### src/rtl/hdr_in_fifo_pkg.sv
// Shared byte-bus width and maximum header length for the ingress header path.
package hdr_in_fifo_pkg;
   localparam int unsigned ByteW     = 8;
   localparam int unsigned HdrMaxLen = 64;

   typedef logic [ByteW-1:0] byte_t;
endpackage

### src/rtl/hdr_in_fifo.sv
// Ingress header buffer: captures the first HDR_LEN bytes of each packet into DEPTH slots
// and presents the oldest header to the packet processor; packets arriving while full are dropped.
module hdr_in_fifo
   import hdr_in_fifo_pkg::*;
#(
   parameter int unsigned HDR_LEN = HdrMaxLen,
   parameter int unsigned DEPTH   = 4
) (
   input  logic        clk,
   input  logic        rst,
   input  logic        s_valid_i,
   input  byte_t       s_data_i,
   input  logic        s_last_i,
   output logic        empty_o,
   input  logic        rd_i,
   output byte_t       hdr_o [HDR_LEN],
   output logic [15:0] pkt_len_o,
   output logic [31:0] drop_cnt_o
);

   localparam int unsigned PtrW = (DEPTH > 1) ? $clog2(DEPTH) : 1;
   localparam logic [PtrW:0] Full = (PtrW + 1)'(DEPTH);

   typedef enum logic [1:0] {StIdle, StCapture, StDrop} state_e;

   state_e            state_q, state_d;
   logic [PtrW-1:0]   wr_ptr_q, wr_ptr_d;
   logic [PtrW-1:0]   rd_ptr_q, rd_ptr_d;
   logic [PtrW:0]     count_q, count_d;
   logic [15:0]       bcnt_q, bcnt_d;
   logic [31:0]       drop_cnt_q, drop_cnt_d;
   byte_t             slot_q [DEPTH][HDR_LEN];
   byte_t             slot_d [DEPTH][HDR_LEN];
   logic [15:0]       len_q [DEPTH];
   logic [15:0]       len_d [DEPTH];

   logic        first, full, pop, commit;
   logic [15:0] bcnt_inc;

   assign empty_o  = (count_q == '0);
   assign full     = (count_q == Full);
   assign first    = s_valid_i && (state_q == StIdle);
   assign pop      = rd_i && !empty_o;
   assign commit   = s_valid_i && s_last_i && ((first && !full) || (state_q == StCapture));
   assign bcnt_inc = (bcnt_q == 16'hFFFF) ? bcnt_q : bcnt_q + 16'd1;

   always_comb begin
      state_d    = state_q;
      wr_ptr_d   = wr_ptr_q;
      rd_ptr_d   = rd_ptr_q;
      count_d    = count_q;
      bcnt_d     = bcnt_q;
      drop_cnt_d = drop_cnt_q;
      slot_d     = slot_q;
      len_d      = len_q;

      unique case (state_q)
         StIdle: begin
            if (s_valid_i) begin
               if (!full) begin
                  // First byte lands at index 0; the rest of the slot is cleared for zero-padding.
                  for (int unsigned i = 0; i < HDR_LEN; i++) begin
                     slot_d[wr_ptr_q][i] = (i == 0) ? s_data_i : '0;
                  end
                  bcnt_d = 16'd1;
                  if (s_last_i) len_d[wr_ptr_q] = 16'd1;
                  else          state_d = StCapture;
               end else if (s_last_i) begin
                  drop_cnt_d = drop_cnt_q + 32'd1;
               end else begin
                  state_d = StDrop;
               end
            end
         end
         StCapture: begin
            if (s_valid_i) begin
               for (int unsigned i = 0; i < HDR_LEN; i++) begin
                  if (bcnt_q == 16'(i)) slot_d[wr_ptr_q][i] = s_data_i;
               end
               bcnt_d = bcnt_inc;
               if (s_last_i) begin
                  len_d[wr_ptr_q] = bcnt_inc;
                  state_d         = StIdle;
               end
            end
         end
         StDrop: begin
            if (s_valid_i && s_last_i) begin
               drop_cnt_d = drop_cnt_q + 32'd1;
               state_d    = StIdle;
            end
         end
         default: state_d = StIdle;
      endcase

      if (commit) wr_ptr_d = wr_ptr_q + PtrW'(1);
      if (pop)    rd_ptr_d = rd_ptr_q + PtrW'(1);
      if (commit && !pop)      count_d = count_q + (PtrW + 1)'(1);
      else if (pop && !commit) count_d = count_q - (PtrW + 1)'(1);
   end

   always_ff @(posedge clk) begin
      if (rst) begin
         state_q    <= StIdle;
         wr_ptr_q   <= '0;
         rd_ptr_q   <= '0;
         count_q    <= '0;
         bcnt_q     <= '0;
         drop_cnt_q <= '0;
         for (int unsigned s = 0; s < DEPTH; s++) begin
            len_q[s] <= '0;
            for (int unsigned i = 0; i < HDR_LEN; i++) slot_q[s][i] <= '0;
         end
      end else begin
         state_q    <= state_d;
         wr_ptr_q   <= wr_ptr_d;
         rd_ptr_q   <= rd_ptr_d;
         count_q    <= count_d;
         bcnt_q     <= bcnt_d;
         drop_cnt_q <= drop_cnt_d;
         slot_q     <= slot_d;
         len_q      <= len_d;
      end
   end

   assign hdr_o      = slot_q[rd_ptr_q];
   assign pkt_len_o  = len_q[rd_ptr_q];
   assign drop_cnt_o = drop_cnt_q;

endmodule

### config.mk
export PLATFORM = asap7
export DESIGN_NAME = hdr_in_fifo
export DESIGN_NICKNAME = d
export VERILOG_FILES = /design/src/rtl/hdr_in_fifo_pkg.sv /design/src/rtl/hdr_in_fifo.sv
export SDC_FILE = /design/constraint.sdc
export NUM_CORES = 2
export LEC_CHECK = 0
export BUFFER_PORTS_ARGS = -buffer_cell BUFx2_ASAP7_75t_R
export CAP_MARGIN = 10
export CORE_ASPECT_RATIO = 2
export CORE_UTILIZATION = 55
export CORNER = TC
export CTS_CLUSTER_SIZE = 8
export DETAILED_ROUTE_END_ITERATION = 7
export GPL_TIMING_DRIVEN = 1
export MAX_ROUTING_LAYER = M5
export PLACE_DENSITY = 0.78
export SLEW_MARGIN = 0
export SYNTH_ARGS = -nofsm -noshare
export SYNTH_HDL_FRONTEND = slang
export SYNTH_SLANG_ARGS = --single-unit
### constraint.sdc
# times in ps, capacitances in fF
create_clock -name clk -period 313 [get_ports clk]
set_input_delay 0 -clock clk [delete_from_list [all_inputs] [get_ports clk]]
set_output_delay 0 -clock clk [all_outputs]
set_load 10 [all_outputs]
==> summary.md <==
| Metric | Value |
|---|---|
| Run status | `finished, violations left` |
| Failing checks | `max-slew violations, negative setup slack` |
| Clock tree from TritonCTS | `done` |
| CTS Buf Count | `313` |
| Class of the most critical hold timing path | `input pin to flip-flop` |
| Maximum VDD drop | `9.61 mV` |
| Setup tns final | `-102735 ps` |
| Non-filler cells, final | `12.1k` |
| Die H | `about 75 um` |
| Post-synth ARST share | `0` |
| Area of the multi-input gates | `about 700 um^2` |
| Antenna-violating nets left | `0` |
| Pre-Repair DR Iteration Count | `6` |
| PD cells | `13900 nW/um^2` |
| DRC | `0` |
| Library cell used as clock root buffer | `BUFx16f` |
| Mapped Avg Cell Area | `0.140 um^2` |
| Class of the most critical setup path | `flip-flop to primary output` |
| Fin nets | `11.4k` |
| Rel. slew slack | `-0.111` |
| Post-layout instance area | `between 1500 and 2000 um^2` |
| Largest net degree at the start of global routing | `92` |
| Fillers | `approximately 12k` |
| Synthesized area | `1490 um^2` |
| Number of H-tree branching levels | `5` |
| Highest attainable clock frequency | `2.18 GHz` |
| Final Power | `24.2 mW` |
| Slew at the pin with the worst max-slew slack | `approximately 360 ps` |
| Critical path data required time | `around 310 ps` |
| Leak Pwr | `1930 nW` |
| Global-route wire length before repair | `66900 um` |
| Diodes inserted | `0` |
| Clock insertion delay at the later pin of the skew report | `between 100 and 150 ps` |
| Final critical-path required period | `458 ps` |
| Critical Path AT | `458 ps` |
| Worst slack at placement | `-19.0 ps` |
| Deepest clock path buffer count | `4` |
| Count of yosys warnings during synthesis | `1` |
| Most frequently used flop master after synthesis | `DFFHQNx1` |
| Library cells used by synthesis | `39` |
| Total Routing Usage GR | `0.245` |
| Floorplan Core Area | `2680 um^2` |
| # rows | `271` |
| TritonCTS Sinks | `between 2k and 2.5k` |
| Sum of routed wire length over all layers | `48000 um` |
| Leading cell type in the layout, fill and taps excluded | `DFFHQNx1` |
| Highest-count cells in the layout ignoring fill and taps | `DFFHQNx1 (2167), OAI22x1 (1664), AO21x1 (1127)` |
| Post-DP Area | `1580 um^2` |
| IO Port Bufs | `between 500 and 600` |
| Horizontal die dimension | `slightly below 40 um` |
| Instance count after placement with tap cells included | `11.6k` |
| Worst Setup Start Kind | `flip-flop` |
| Sequential-to-total area share from yosys stat | `0.426` |
| Clock Pin Slew Worst Setup and Hold Paths | `11 ps` |
| Vias in the first global route | `100k` |
| Worst Slack Setup Final | `-145 ps` |
| Final slew viol count | `38` |
| Routability-driven placement congestion ratio | `0.719` |
| Synthesized net count | `approximately 11k` |
| 1st-iter DRT viols | `just under 3k` |
| Slowest stage cell on the critical path | `OA211x2` |
| Average wire length per cell after detail routing | `3.96 um` |
| Worst-path cell chain | `INVx6 -> BUFx24 -> OA211x2 -> AO21x1 -> BUFx2` |
| Share of cells above drive strength 1 | `0.312` |
| Max Clock Skew | `13.2 ps` |
| Post-detailed-route via-to-cell ratio | `roughly 9.5` |
| Nature of the critical path endpoint | `primary output` |
| Storage element area | `633 um^2` |
| Number of storage elements in the synthesis netlist | `2169` |
| Final hold violations | `0` |
| Vias | `115k` |
| Post-synthesis instance total | `10.6k` |
| Post-detailed-placement half-perimeter wirelength | `33500 um` |
| Overflow left after global routing | `0` |
| Crit-path max cell delay | `around 80 ps` |
| Die Area | `around 2900 um^2` |
| Number of placed I/O pins | `574` |
| Max_cap viols | `0` |
| RSZ-0062 raised after global routing | `true` |
| Initial core utilization | `0.554` |
| Largest driver fanout on the critical path | `91` |
| Final setup fails | `roughly 2.6k` |
| Period Utilization, post-route | `1.46` |
| Layout-stage area growth over the synthesis result | `17.7%` |
-- logic make-up (layout without fill, tap and decap cells) --
group / count (synthesis) / count (layout) / synth area share
compound gates: 4446 / 4446 / 0.360
flops: 2169 / 2169 / 0.426
simple gates: 2061 / 2061 / 0.123
buf+inv: 1907 / 2746 / 0.0886
xor+xnor: 20 / 20 / 0.00216
-- critical path: cells and delay by family (launching register included) --
family	cells	cell delay, ps
buf+inv	3	100
flops	1	71
compound gates	2	109
-- final timing paths --
path / start / end / slack [ps] / depth (start not counted)
setup / recovery: rd_ptr_q[1] / hdr_o[436] / -145 / 5
hold / removal: s_valid_i / bcnt_q[11] / 31 / 8
setup reg to reg: bcnt_q[9] / slot_q[1311] / -43 / 7
hold reg to reg: slot_q[1272] / slot_q[1272] / 52 / 1
-- layer usage --
layer	global-route usage	wire (um)	vias to the layer above
M2	0.380	13200	64600
M5	0.0466	1960	0
M6	-	0	0
M4	0.0376	6440	1325
M3	0.440	26300	10400
M7	-	0	-
M1	-	-	39100
-- Yosys cell counts, drive strengths merged (10+ instances only) --
cell type  number  share of area
OAI21         590          0.046
AO21         1154          0.068
OA211         575          0.045
AND2           59         0.0035
XNOR2          20         0.0022
OR3           525          0.031
AO32           10        0.00079
AND3           36         0.0021
OAI22        1664           0.16
INV           607          0.018
OR5            12        0.00094
AND4           22         0.0016
OR4            50         0.0034
AND5           12        0.00094
NAND2         628          0.037
OA21           31         0.0021
OR2           692          0.041
NOR2           15        0.00088
BUF          1300          0.071
AOI21         402          0.032
DFFHQN       2169           0.43
-- stage by stage --
stage                      util  hold WS [ps]
after CTS                 0.646          1.48
after global routing      0.651          18.9
after detailed placement  0.587          51.1
after global placement    0.587          50.4
final                     0.651          30.9
after floorplan               -          30.2
-- what timing repair did --
item	CTS	global route
pin swaps	6	16
hold buffers	78	0
setup buffers	8	17
hold endpoints to repair	1534	0
gates cloned	15	28
setup endpoints to repair	2216	2624
-- sequential cells by signal, summed over array words and instances, names as in the netlist --
name / flops
bcnt_q: 16
count_q: 3
drop_cnt_o: 32
len_q: 64
rd_ptr_q: 2
slot_q: 2048
state_q: 2
wr_ptr_q: 2
-- report_power, final --
part	internal [mW]	total (mW)	leakage (nW)	switching [mW]
Clock	9.96	13.8	228	3.80
Combinational	0.738	2.15	1230	1.41
Sequential	8.32	8.33	474	0.0110
-- cell type report --
cell class | instances | area share
Multi-Input combinational cell | 6527 | 0.413
Sequential cell | 2169 | 0.362
Timing Repair Buffer | 1793 | 0.118
Clock buffer | 332 | 0.0786
Inverter | 607 | 0.0154
Tap cell | 678 | 0.0113
Clock inverter | 14 | 0.00201
(Power assumes the default switching activity.)
